File: src/rtl/apb_req_arbiter.sv
// Round-robin arbiter sharing one APB master among NUM_REQ requesters.
// Each transfer runs IDLE -> BUSY -> RESP, and a hung peripheral is aborted after TIMEOUT BUSY cycles.
module apb_req_arbiter #(
  parameter int NUM_REQ = 2,
  parameter int SEL_W   = 8,
  parameter int ADDR_W  = 8,
  parameter int DATA_W  = 21,
  parameter int TIMEOUT = 255
) (
  input  logic                        clk,
  input  logic                        reset,
  input  logic [NUM_REQ-1:0]          req_valid,
  input  logic [NUM_REQ*SEL_W-1:0]    req_sel,
  input  logic [NUM_REQ*ADDR_W-1:0]   req_addr,
  input  logic [NUM_REQ*DATA_W-1:0]   req_wdata,
  output logic [NUM_REQ-1:0]          req_done,
  output logic [DATA_W-1:0]           resp_rdata,
  output logic                        resp_err,
  output logic                        busy,
  output logic                        m_enable,
  output logic [SEL_W-1:0]            m_sel,
  output logic [ADDR_W-1:0]           m_addr,
  output logic [DATA_W-1:0]           m_wdata,
  input  logic                        m_ready,
  input  logic [DATA_W-1:0]           m_rdata
);

  localparam int GW = $clog2(NUM_REQ);
  localparam int CW = (TIMEOUT > 1) ? $clog2(TIMEOUT) : 1;

  typedef enum logic [1:0] {S_IDLE = 2'd0, S_BUSY = 2'd1, S_RESP = 2'd2} state_t;

  state_t              r_state,     w_state_nx;
  logic [GW-1:0]       r_grant_id,  w_grant_nx;
  logic [GW-1:0]       r_last,      w_last_nx;
  logic [CW-1:0]       r_count,     w_count_nx;
  logic                r_m_enable,  w_m_enable_nx;
  logic [SEL_W-1:0]    r_m_sel,     w_m_sel_nx;
  logic [ADDR_W-1:0]   r_m_addr,    w_m_addr_nx;
  logic [DATA_W-1:0]   r_m_wdata,   w_m_wdata_nx;
  logic [NUM_REQ-1:0]  r_req_done,  w_req_done_nx;
  logic [DATA_W-1:0]   r_rdata,     w_rdata_nx;
  logic                r_err,       w_err_nx;
  logic                r_busy;

  logic                w_found;
  logic [GW-1:0]       w_idx;
  logic [GW-1:0]       w_pick;
  logic [SEL_W-1:0]    w_pick_sel;
  logic [ADDR_W-1:0]   w_pick_addr;
  logic [DATA_W-1:0]   w_pick_wdata;

  // Round-robin search starting one past the last completed grant, wrapping at NUM_REQ.
  always_comb begin
    w_found      = 1'b0;
    w_pick       = '0;
    w_idx        = r_last;
    w_pick_sel   = '0;
    w_pick_addr  = '0;
    w_pick_wdata = '0;
    for (int k = 0; k < NUM_REQ; k++) begin
      w_idx = (w_idx == GW'(NUM_REQ - 1)) ? '0 : w_idx + GW'(1);
      if (!w_found && req_valid[w_idx]) begin
        w_found = 1'b1;
        w_pick  = w_idx;
      end
    end
    for (int i = 0; i < NUM_REQ; i++) begin
      if (w_pick == GW'(i)) begin
        w_pick_sel   = req_sel[i*SEL_W +: SEL_W];
        w_pick_addr  = req_addr[i*ADDR_W +: ADDR_W];
        w_pick_wdata = req_wdata[i*DATA_W +: DATA_W];
      end
    end
  end

  // NOTE: every signal gets a default before the case so no path leaves one unassigned (no latch).
  always_comb begin
    w_state_nx    = r_state;
    w_grant_nx    = r_grant_id;
    w_last_nx     = r_last;
    w_count_nx    = r_count;
    w_m_enable_nx = 1'b0;
    w_m_sel_nx    = r_m_sel;
    w_m_addr_nx   = r_m_addr;
    w_m_wdata_nx  = r_m_wdata;
    w_req_done_nx = '0;
    w_rdata_nx    = '0;
    w_err_nx      = 1'b0;
    unique case (r_state)
      S_IDLE: begin
        if (w_found) begin
          w_state_nx    = S_BUSY;
          w_grant_nx    = w_pick;
          w_count_nx    = '0;
          w_m_enable_nx = 1'b1;
          w_m_sel_nx    = w_pick_sel;
          w_m_addr_nx   = w_pick_addr;
          w_m_wdata_nx  = w_pick_wdata;
        end else begin
          w_m_sel_nx   = '0;
          w_m_addr_nx  = '0;
          w_m_wdata_nx = '0;
        end
      end
      S_BUSY: begin
        // A ready in the final allowed cycle beats the timeout.
        if (m_ready) begin
          w_state_nx    = S_RESP;
          w_rdata_nx    = m_rdata;
          w_req_done_nx = NUM_REQ'(1) << r_grant_id;
        end else if (r_count == CW'(TIMEOUT - 1)) begin
          w_state_nx    = S_RESP;
          w_err_nx      = 1'b1;
          w_req_done_nx = NUM_REQ'(1) << r_grant_id;
        end else begin
          w_count_nx    = r_count + CW'(1);
          w_m_enable_nx = 1'b1;
        end
      end
      S_RESP: begin
        w_state_nx   = S_IDLE;
        w_last_nx    = r_grant_id;
        w_m_sel_nx   = '0;
        w_m_addr_nx  = '0;
        w_m_wdata_nx = '0;
      end
      default: w_state_nx = S_IDLE;
    endcase
  end

  // NOTE: state registers use non-blocking assignments so all of them update together at the edge.
  always_ff @(posedge clk) begin
    if (reset) begin
      r_state    <= S_IDLE;
      r_grant_id <= '0;
      r_last     <= GW'(NUM_REQ - 1);
      r_count    <= '0;
      r_m_enable <= 1'b0;
      r_m_sel    <= '0;
      r_m_addr   <= '0;
      r_m_wdata  <= '0;
      r_req_done <= '0;
      r_rdata    <= '0;
      r_err      <= 1'b0;
      r_busy     <= 1'b0;
    end else begin
      r_state    <= w_state_nx;
      r_grant_id <= w_grant_nx;
      r_last     <= w_last_nx;
      r_count    <= w_count_nx;
      r_m_enable <= w_m_enable_nx;
      r_m_sel    <= w_m_sel_nx;
      r_m_addr   <= w_m_addr_nx;
      r_m_wdata  <= w_m_wdata_nx;
      r_req_done <= w_req_done_nx;
      r_rdata    <= w_rdata_nx;
      r_err      <= w_err_nx;
      r_busy     <= (w_state_nx != S_IDLE);
    end
  end

  assign req_done   = r_req_done;
  assign resp_rdata = r_rdata;
  assign resp_err   = r_err;
  assign busy       = r_busy;
  assign m_enable   = r_m_enable;
  assign m_sel      = r_m_sel;
  assign m_addr     = r_m_addr;
  assign m_wdata    = r_m_wdata;

endmodule

File: config.mk
export PLATFORM = asap7
export DESIGN_NAME = apb_req_arbiter
export DESIGN_NICKNAME = d
export VERILOG_FILES = /design/src/rtl/apb_req_arbiter.sv
export SDC_FILE = /design/constraint.sdc
export NUM_CORES = 1
export LEC_CHECK = 0
export BUFFER_PORTS_ARGS = -buffer_cell BUFx2_ASAP7_75t_R
export CAP_MARGIN = 20
export CORE_MARGIN = 1
export CORE_UTILIZATION = 30
export CORNER = WC
export DETAILED_ROUTE_END_ITERATION = 7
export GPL_TIMING_DRIVEN = 0
export SLEW_MARGIN = 20
export SYNTH_ARGS = -nofsm -noshare
export SYNTH_HDL_FRONTEND = slang
export SYNTH_SLANG_ARGS = --single-unit
export TNS_END_PERCENT = 20
File: constraint.sdc
# times in ps, capacitances in fF
create_clock -name clk -period 445 [get_ports clk]
set_input_delay 22.25 -clock clk [delete_from_list [all_inputs] [get_ports clk]]
set_output_delay 22.25 -clock clk [all_outputs]
set_load 0.5 [all_outputs]
# [Word level (Yosys, flattened, before mapping)]
# Cells that the tools add are included.
[op_classes] addsub=3 n_mul=0 div=0 magnitude_cmp=2 eq_ne=6 n_shift=1 n_mux=34 bitwise_logic=2 n_reduce_logical=11
[ops] op="2-to-1 mux 8 bit" count=7
[ops] op="one-hot mux 8 bit (2 select lines)" count=3
[ops] op="2-to-1 mux 21 bit" count=2
[ops] op="one-hot mux 21 bit (2 select lines)" count=1
[ops] op="2-to-1 mux 1 bit" count=14
[ops] op="2-to-1 mux 2 bit" count=5
[ops] op="adder 8 x 1 -> 8 bit (second input constant)" count=1
[ops] op="== test 8 bit (second input constant)" count=1
[ops] op="!= test 2 bit (second input constant)" count=3
[ops] op="nonzero test 2 bit" count=3
[ops] op="OR reduction 3 bit" count=2
[ops] op="less-than comparator 1 x 2 -> 1 bit (second input constant)" count=2
[ops] op="one-hot mux 2 bit (2 select lines)" count=1
[ops] op="AND reduction 4 bit" count=1
[ops] op="adder 1 bit (second input constant)" count=2
[ops] op="== test 2 x 1 -> 1 bit (second input constant)" count=1
[ops] op="== test 2 bit (second input constant)" count=1
[ops] op="logical NOT 2 bit" count=1
[ops] op="inverter 1 bit" count=2
[ops] op="one-hot mux 1 bit (2 select lines)" count=1
[ops] op="AND reduction 2 bit" count=1
[ops] op="OR reduction 2 bit" count=1
[ops] op="<< shifter 1 x 1 -> 2 bit (first input constant)" count=1
[ops] op="logical AND 1 bit" count=1
[ops] op="logical NOT 1 bit" count=1
[totals] ff_bits=75 latchBits=0 ramBits=0 rom_bits=0 out_inout_bits=63 wordCells=71 memories=0

# [Depth between registers and ports, before layout]
# Gate-level depths: netlist (run 1).
[depth] word_depth=11 mapped_depth=7 depth_no_buf=5

# [Least setup slack after synthesis (run 1)]
# OpenSTA, ideal clock, no wires.
[synth_path] kind="flip-flop to flip-flop" startpoint="register r_count[4]" endpoint="register r_count[0]" setup_ps=29.7 arrival_time_ps=371.9 required_ps=415.3 slack_ps=43.4 path_stages_with_launch=6 cell_sequence="DFFHQNx1 > OR4x1 > OR4x1 > AO21x2 > OR3x1 > NAND2x2"
[synth_between] elab_chain_len=3
[synth_lines] item="start: declaration" line_no="36" text="logic [CW-1:0] r_count, w_count_nx;"
[synth_lines] item="start signal: assignment" line_no="151" text="r_count <= w_count_nx;"
[synth_lines] item="== test 8 bit" line_no="112" text="end else if (r_count == CW'(TIMEOUT - 1)) begin"
[synth_lines] item="!= test 2 bit (no source line)"
[synth_lines] item="AND reduction 4 bit (no source line)"
# No other way between the ends.
# A chain may end at the register's enable or synchronous reset.

# [Worst setup path after layout (run 1)]
# Same ends and word-level chain as after synthesis.

==> results.sh, run 1 <==
export IMPL_tightestPinTransition_ps=101.1
export IMPL_rows=48
export IMPL_grt_max_degree=13
export IMPL_hold_violations=0
export IMPL_n_fill_cell=886
export IMPL_ys_ff_latch=75
export IMPL_critical_path_top_delay_family="simple AND/OR/NAND/NOR gates"
export IMPL_syn_to_final_growth_pct=48.06
export IMPL_die_h_um=15.23
export IMPL_diodes=0
export IMPL_slew_headroom_pct=68.41
export IMPL_ios=163
export IMPL_dr_wl_m3_um=618
export IMPL_avgSynthCellArea_sq_um=0.1180
export IMPL_io_buffers=162
export IMPL_design_area_sq_um=77.76
export IMPL_hp_class="primary input to flop"
export IMPL_arrival_ps=495
export IMPL_maxCapViolations=0
export IMPL_path_clk_slew_ps=36
export IMPL_synth_area_leaders="DFFHQNx1, NAND2x1, AOI21x1"
export IMPL_htreeDepth=3
export IMPL_wl_m4_um=114
export IMPL_worstSetupEndpointType="flop"
export IMPL_gp_congestion=0.5378
export IMPL_crit_top_cell="OR4x1"
export IMPL_vias=4609
export IMPL_min_path_cells=5
export IMPL_start_util_pct=30.75
export IMPL_worstSetupStartpointType="flop"
export IMPL_wl_um=1316
export IMPL_clock_path_buffers=2
export IMPL_finalClockSkew_ps=5.887
export IMPL_whs_endpoint="m_addr[1]"
export IMPL_crit_type="flop to flop"
export IMPL_yosysWarnings=1
export IMPL_cts_repair_resize_count=0
export IMPL_synthesis_nets=545
export IMPL_fp_coreArea_sq_um=170.8
export IMPL_synthCells=445
export IMPL_antenna_left=0
export IMPL_via_per_inst=5.487
export IMPL_synth_most_common_cell="NAND2x1"
export IMPL_setup_viol=0
export IMPL_r2r_start="r_count[4]"
export IMPL_grt_pass1_wl_um=2094
export IMPL_r2r_cells=5
export IMPL_drt_pass1_iterations=2
export IMPL_grt_pass1_vias=4855
export IMPL_crit_fanout=7
export IMPL_path_cells="OR4x1, OR4x1, AO21x2, OR3x1, NAND2x2"
export IMPL_fmax_mhz=2368
export IMPL_timing_rr_end="r_count[0]"
export IMPL_top_layer="M5"
export IMPL_final_min_clock_period_ps=422.3
export IMPL_fin_tns_setup_ps=0
export IMPL_critPathBufInv=0
export IMPL_p_per_area_nw_per_um2=4785
export IMPL_placed_cell_area_sq_um=67.13
export IMPL_drv_slew=0
export IMPL_cts_root_buf="BUFx4"
export IMPL_synth_async_reset_ratio_pct=0
export IMPL_routedWlPerCell_um=1.567
export IMPL_syn_area_sq_um=52.52
export IMPL_crit_path_top_delay_cell="DFFHQNx1"
export IMPL_ys_top_cells_by_count="NAND2x1, INVx1, DFFHQNx1, AO21x1, AOI21x1"
export IMPL_cts_tree="built"
export IMPL_clkSinkCount=75
export IMPL_rsz0062_at_grt="false"
export IMPL_final_nets=839
export IMPL_min_from="req_addr[9]"
export IMPL_yosysTopAreaCell="DFFHQNx1"
export IMPL_grt_usage_pct=7.072
export IMPL_critPathMaxStageDelay_ps=111
export IMPL_status="complete, no violations"
export IMPL_regToRegSetupSlack_ps=23
export IMPL_first_iter_violations=65
export IMPL_fp_dieW_um=15.23
export IMPL_postCtsSetupBuffers=0
export IMPL_synth_ff_type="DFFHQNx1"
export IMPL_overflow=0
export IMPL_route_detailed_drc=0
export IMPL_worstSkewPairLatency_ps=92
export IMPL_dieArea_sq_um=232.0
export IMPL_cts_buffers=9
export IMPL_power_leakage_uw=0.9688
export IMPL_seq_area_frac_synth_pct=41.64
export IMPL_period_share_pct=94.89
export IMPL_synthDistinctLibCells=23
export IMPL_drive_above_1_share_pct=53.90
export IMPL_yosysTopAreaCellShare_pct=41.64
export IMPL_m2Wirelength_um=486
export IMPL_irDropWorstVdd_v=0.001122
export IMPL_crit_required_ps=518
export IMPL_place_hpwl_um=990.2
## stage by stage
step	util [%]	hold WS, ps	setup slack, ps	power, uW	instances
final	45.53	6.606	22.72	372.0	840
after global routing	45.53	0.01671	5.762	385.6	840
after CTS	45.45	2.758	20.53	375.3	838
after detailed placement	39.31	59.21	23.65	253.7	703
after global placement	39.31	59.17	25.61	253.1	703
after floorplan	-	33.18	43.41	225.2	445
## registers in the layout, summed over array words and instances, names as in the netlist
register / flops
busy: 1
m_enable: 1
r_last: 1
resp_rdata: 21
resp_err: 1
r_count: 8
req_done: 2
m_addr: 8
m_sel: 8
r_grant_id: 1
m_wdata: 21
r_state: 2
## per-layer routing
layer / up-vias / track usage (%)
M1: 1953 / -
M2: 2313 / 14.06
M3: 241 / 14.35
M4: 102 / 2.594
M5: 0 / 3.575
M6: 0 / 0
M7: - / 0
## worst min-delay path, cell delays in order
cell and delay [ps]:
BUFx2 24, NAND2x1 15, AO21x1 25, BUFx2 25, AOI21x1 12
## worst max-delay path by stage
stage / slack (ps) / startpoint / to / cells after the start
floorplan: 43 / r_count[4] / r_count[0] / 5
global placement: 26 / r_count[4] / r_count[0] / 5
detailed placement: 24 / r_count[4] / r_count[0] / 5
CTS: 21 / r_count[4] / r_count[0] / 5
global route: 6 / r_state[1] / m_sel[2] / 7
finish: 23 / r_count[4] / r_count[0] / 5
## report_power, final
| group | internal (uW) | switching [uW] | total, uW | leakage (uW) |
|---|---|---|---|---|
| combinational | 50.7 | 40.0 | 91.4 | 0.739 |
| sequential | 168 | 4.44 | 173 | 0.199 |
| clock | 53.1 | 54.6 | 108 | 0.0309 |
## timing repair
| action | CTS | global route |
|---|---|---|
| setup endpoints to repair | 0 | 0 |
| hold buffers | 119 | 2 |
| endpoints found under the hold margin | 63 | 2 |
## placed cells by master (no fill, tap or decap)
cell	count
AO32x1	1
NAND2x1	81
AND3x1	3
OR3x1	11
AO21x1	42
BUFx2	309
INVx3	1
NAND3x1	1
AOI211x1	2
AO21x2	1
OA21x2	4
AOI22x1	1
BUFx3	2
BUFx4	9
OR4x1	5
BUFx10	2
XOR2x2	1
DFFHQNx1	75
OA211x2	3
AND2x2	27
AOI21x1	40
INVx1	77
NAND2x2	1
OAI21x1	4
BUFx4f	2
INVx5	1
OR2x4	1
OR2x2	37
## logic make-up (layout without fill, tap and decap cells)
group	after synthesis	count (layout)	share of synthesized area (%)
compound gates	98	98	19.57
flops	75	75	41.64
buf+inv	104	403	10.22
simple gates	167	167	28.26
xor+xnor	1	1	0.3054
## cell type report
type | instances | area, sq um | share of cell area [%]
Multi-Input combinational cell | 266 | 25.28 | 32.51
Sequential cell | 75 | 21.87 | 28.13
Timing Repair Buffer | 283 | 20.63 | 26.53
Inverter | 77 | 3.368 | 4.332
Tap cell | 96 | 2.799 | 3.600
Buffer | 27 | 1.997 | 2.569
Clock buffer | 14 | 1.633 | 2.100
Clock inverter | 2 | 0.1750 | 0.2250
Power figures use the tool's default switching activity.
==> run 2, diff against run 1 <==
--- a/config.mk
+++ b/config.mk
@@ -7,6 +7,7 @@
 export LEC_CHECK = 0
 export BUFFER_PORTS_ARGS = -buffer_cell BUFx2_ASAP7_75t_R
 export CAP_MARGIN = 20
+export CORE_ASPECT_RATIO = 1.4
 export CORE_MARGIN = 1
 export CORE_UTILIZATION = 30
 export CORNER = WC
==> run 2 against run 1 <==
Net effect:
- die area is 0.33% higher
- setup slack got worse by 9.0 ps
- non-clock buffer count down 2
- first-iteration DRC count decreased by 37%
- critical endpoint unchanged
==> results.sh, run 2 (synthesis results as in run 1) <==
export IMPL_status="complete, no violations"
export IMPL_m2_usage_pct=12.61
export IMPL_rsz0062_at_grt="false"
export IMPL_syn_to_final_growth_pct=49.11
export IMPL_worstSetupStartpointType="flop"
export IMPL_cts_buffers=9
export IMPL_htreeDepth=3
export IMPL_drt_pass1_iterations=3
export IMPL_gp_congestion=0.5292
export IMPL_place_ws_ps=17.26
export IMPL_first_iter_violations=41
export IMPL_hold_violations=0
export IMPL_final_nets=837
export IMPL_power_leakage_uw=0.9716
export IMPL_final_min_clock_period_ps=431.2
export IMPL_fmax_mhz=2319
export IMPL_dieArea_sq_um=232.7
export IMPL_layout_common_cells="BUFx2, NAND2x1, INVx1"
export IMPL_clkSinkCount=75
export IMPL_routedWlPerCell_um=1.540
export IMPL_mostFrequentLayoutCell="BUFx2"
export IMPL_path_clk_slew_ps=38
export IMPL_setup_viol=0
export IMPL_cts_root_buf="BUFx4"
export IMPL_crit_type="flop to flop"
export IMPL_rows=57
export IMPL_final_cells=856
export IMPL_fin_tns_setup_ps=0
export IMPL_start_util_pct=30.68
export IMPL_cts_tree="built"
export IMPL_worstSetupEndpointType="flop"
export IMPL_arrival_ps=504
export IMPL_die_h_um=17.66
export IMPL_tightestPinTransition_ps=98.47
export IMPL_grt_use_m3_pct=16.08
export IMPL_placed_cell_area_sq_um=67.65
export IMPL_fp_coreArea_sq_um=171.2
export IMPL_hp_class="primary input to flop"
export IMPL_maxCapViolations=0
export IMPL_use_m4_pct=2.006
export IMPL_grt_usage_pct=7.169
export IMPL_setup_ws_ps=13.77
export IMPL_crit_fanout=7
export IMPL_ios=163
export IMPL_crit_required_ps=518
export IMPL_period_share_pct=96.91
export IMPL_grt_pass1_wl_um=2140
export IMPL_via_per_inst=5.324
export IMPL_finalClockSkew_ps=7.224
export IMPL_grt_most_used_layer="M3"
export IMPL_irDropWorstVdd_v=0.002296
export IMPL_grt_pass1_vias=4992
export IMPL_drive_above_1_share_pct=53.77
export IMPL_timing_hold_ws_ps=7.264
export IMPL_overflow=0
export IMPL_route_detailed_drc=0
export IMPL_cts_repair_resize_count=0
export IMPL_fp_dieW_um=13.18
export IMPL_p_per_area_nw_per_um2=4865
export IMPL_wl_um=1318
export IMPL_io_buffers=162
export IMPL_grt_max_degree=14
export IMPL_place_inst=721
export IMPL_design_area_sq_um=78.31
export IMPL_vias=4557
export IMPL_worstSkewPairLatency_ps=92
export IMPL_clock_path_buffers=2
export IMPL_antenna_left=0
export IMPL_place_hpwl_um=1002
export IMPL_slew_headroom_pct=69.23
export IMPL_drv_slew=0
export IMPL_diodes=0
[run 2: cell types whose count changed in the layout (fill, tap and decap cells not counted)]
cell | before | now
BUFx24 | 0 | 1
INVx3 | 1 | 2
BUFx2 | 309 | 307
INVx5 | 1 | 2
BUFx10 | 2 | 1
BUFx4f | 2 | 0
[run 2: final timing paths]
path	start	cells past startpoint	end	slack, ps
worst max-delay path	r_count[4]	5	r_count[0]	14
worst min-delay path	req_wdata[6]	5	m_wdata[6]	7
worst max register to register	r_count[4]	5	r_count[0]	14
worst min register to register	r_grant_id	1	req_done[0]	91
[run 2: critical path, cell delays in order (launching register included)]
cell and delay [ps]:
DFFHQNx1 112, OR4x1 70, OR4x1 84, AO21x2 65
OR3x1 58, NAND2x2 21
[run 2: layer usage]
layer	vias to the layer above	wire length (um)
M7	-	0
M6	0	0
M5	2	126
M4	124	80
M3	242	663
M2	2240	447
M1	1949	-
[run 2: where the power goes]
| part | leakage [uW] | internal (uW) | switching [uW] | total (uW) |
|---|---|---|---|---|
| sequential | 0.199 | 168 | 4.35 | 173 |
| clock | 0.0356 | 58.9 | 57.8 | 117 |
| combinational | 0.737 | 50.5 | 40.2 | 91.5 |
[run 2: layout make-up]
type / instances / area [sq um]
fillers: 953 / 92.89
multi-input cells: 266 / 25.28
flip-flops and latches: 75 / 21.87
repair buffers: 281 / 20.48
inverters: 77 / 3.368
well taps: 114 / 3.324
plain buffers: 27 / 1.997
clock buffers: 12 / 1.633
clock inverters: 4 / 0.3499
[run 2: metrics by stage]
stage          total power [uW]  util (%)
2_1_floorplan             225.2         -
3_3_place_gp              253.2     39.52
3_5_place_dp              253.8     39.52
4_1_cts                   384.0     45.74
5_1_grt                   393.8     45.74
6_report                  381.0     45.74
[run 2: what timing repair did]
action | CTS | global route
setup buffers | 0 | 0
hold buffers | 119 | 0
endpoints found under the hold margin | 63 | 0
==> run 3, diff against run 2 <==
--- a/config.mk
+++ b/config.mk
@@ -13,6 +13,7 @@
 export CORNER = WC
 export DETAILED_ROUTE_END_ITERATION = 7
 export GPL_TIMING_DRIVEN = 0
+export PLACE_DENSITY_LB_ADDON = 0.08
 export SLEW_MARGIN = 20
 export SYNTH_ARGS = -nofsm -noshare
 export SYNTH_HDL_FRONTEND = slang
==> run 3 against run 2 <==
Net effect:
- design area decreased by 0.30%
- routed wire length increased by 0.53%
- sequential power about the same
- clock skew decreased by 0.54 ps
- largest power group unchanged
==> results.sh, run 3 (synthesis results as in run 1) <==
export IMPL_path_cells="OR4x1, OR4x1, AO21x2, OR3x1, NAND2x2"
export IMPL_power_clock_fraction_pct=28.9
export IMPL_maxCapViolations=0
export IMPL_gp_congestion=0.5117
export IMPL_antenna_left=0
export IMPL_rsz0062_at_grt="false"
export IMPL_ios=163
export IMPL_tightestPinTransition_ps=101.6
export IMPL_combPwrFrac_pct=24.6
export IMPL_p_per_area_nw_per_um2=4759
export IMPL_layout_common_cells="BUFx2, NAND2x1, INVx1"
export IMPL_die_h_um=17.66
export IMPL_postCtsSetupBuffers=0
export IMPL_path_clk_slew_ps=37
export IMPL_p_seq_share_pct=46.5
export IMPL_crit_fanout=7
export IMPL_wl_um=1325
export IMPL_critPathMaxStageDelay_ps=111
export IMPL_grt_pass1_vias=4843
export IMPL_drt_pass1_iterations=4
export IMPL_rows=57
export IMPL_timing_hold_ws_ps=5.786
export IMPL_cts_tree="built"
export IMPL_p_int_uw=271.6
export IMPL_worstSetupStartpointType="flop"
export IMPL_slew_headroom_pct=68.25
export IMPL_mostFrequentLayoutCell="BUFx2"
export IMPL_grt_usage_pct=7.112
export IMPL_diodes=0
export IMPL_place_hpwl_um=1004
export IMPL_fmax_mhz=2337
export IMPL_worstSkewPairLatency_ps=93
export IMPL_cts_root_buf="BUFx4"
export IMPL_grt_pass1_wl_um=2112
export IMPL_fin_tns_setup_ps=0
export IMPL_hold_violations=0
export IMPL_arrival_ps=500
export IMPL_drive_above_1_share_pct=53.71
export IMPL_power_switching_uw=99.01
export IMPL_drv_slew=0
export IMPL_dieArea_sq_um=232.7
export IMPL_io_buffers=162
export IMPL_clkSinkCount=75
export IMPL_irDropWorstVdd_v=0.002736
export IMPL_clock_path_buffers=2
export IMPL_cts_buffers=9
export IMPL_power_leakage_uw=0.9657
export IMPL_via_per_inst=5.298
export IMPL_crit_path_top_delay_cell="DFFHQNx1"
export IMPL_vias=4530
export IMPL_syn_to_final_growth_pct=48.67
export IMPL_first_iter_violations=47
export IMPL_crit_required_ps=517
export IMPL_status="complete, no violations"
export IMPL_htreeDepth=3
export IMPL_crit_type="flop to flop"
export IMPL_finalClockSkew_ps=6.686
export IMPL_final_min_clock_period_ps=427.9
export IMPL_fp_dieW_um=13.18
export IMPL_period_share_pct=96.15
export IMPL_routedWlPerCell_um=1.550
export IMPL_hp_class="primary input to flop"
export IMPL_fp_coreArea_sq_um=171.2
export IMPL_swShare_pct=26.64
export IMPL_worstSetupEndpointType="flop"
export IMPL_start_util_pct=30.68
export IMPL_grt_max_degree=13
export IMPL_final_nets=837
export IMPL_crit_top_cell="OR4x1"
export IMPL_overflow=0
export IMPL_route_detailed_drc=0
export IMPL_setup_viol=0
-- run 3: cell type report --
class	count	area, sq um
sequential	75	21.87
inverter	77	3.368
clock buffer	12	1.531
timing repair buffer	281	20.48
tap	114	3.324
fill	974	93.12
buffer	27	1.997
multi-input combinational	266	25.28
clock inverter	3	0.2187
-- run 3: what timing repair did --
action / CTS / global route
hold buffers: 118 / 1
setup endpoints to repair: 0 / 0
gates resized for setup: 0 / 0
endpoints found under the hold margin: 62 / 1
-- run 3: metrics by stage --
stage                     utilization (%)  worst slack [ps]  area (sq um)  cells  power, uW
final                               45.61             17.12         78.08    855      371.6
after global routing                45.61             8.677         78.08    855      384.1
after global placement              39.52             21.76         67.65    721      253.7
after floorplan                         -             43.41         52.52    445      225.2
after detailed placement            39.52             20.34         67.65    721      253.9
after CTS                           45.56             18.50         78.00    854      374.9
-- run 3: power groups by stage --
stage          combinational [uW]  sequential [uW]  clock, uW
2_1_floorplan                46.7              179          0
3_3_place_gp                 74.7              179          0
3_5_place_dp                 74.8              179          0
4_1_cts                      92.4              173        110
5_1_grt                      97.2              173        114
6_report                     91.2              173        108
-- run 3: path summary, 6_finish.rpt --
| path | startpoint | to | slack (ps) | cells after the start |
|---|---|---|---|---|
| worst min-delay path | req_wdata[31] | m_wdata[10] | 6 | 5 |
| worst max-delay path | r_count[4] | r_count[0] | 17 | 5 |
| worst min register to register | r_grant_id | req_done[0] | 88 | 1 |
| worst max register to register | r_count[4] | r_count[0] | 17 | 5 |
-- run 3: layer usage --
metal | vias up | routed length, um | track usage [%]
M5 | 2 | 98 | 3.314
M2 | 2248 | 480 | 13.51
M4 | 108 | 85 | 2.259
M7 | - | 0 | 0
M6 | 0 | 0 | 0
M3 | 224 | 660 | 15.56
M1 | 1948 | - | -
-- run 3: critical path, delay by kind of cell, from the launching register on --
family | cells | cell delay (ps)
AND/OR/NAND/NOR | 4 | 233
AO/OA/AOI/OAI | 1 | 64
flip-flops | 1 | 111
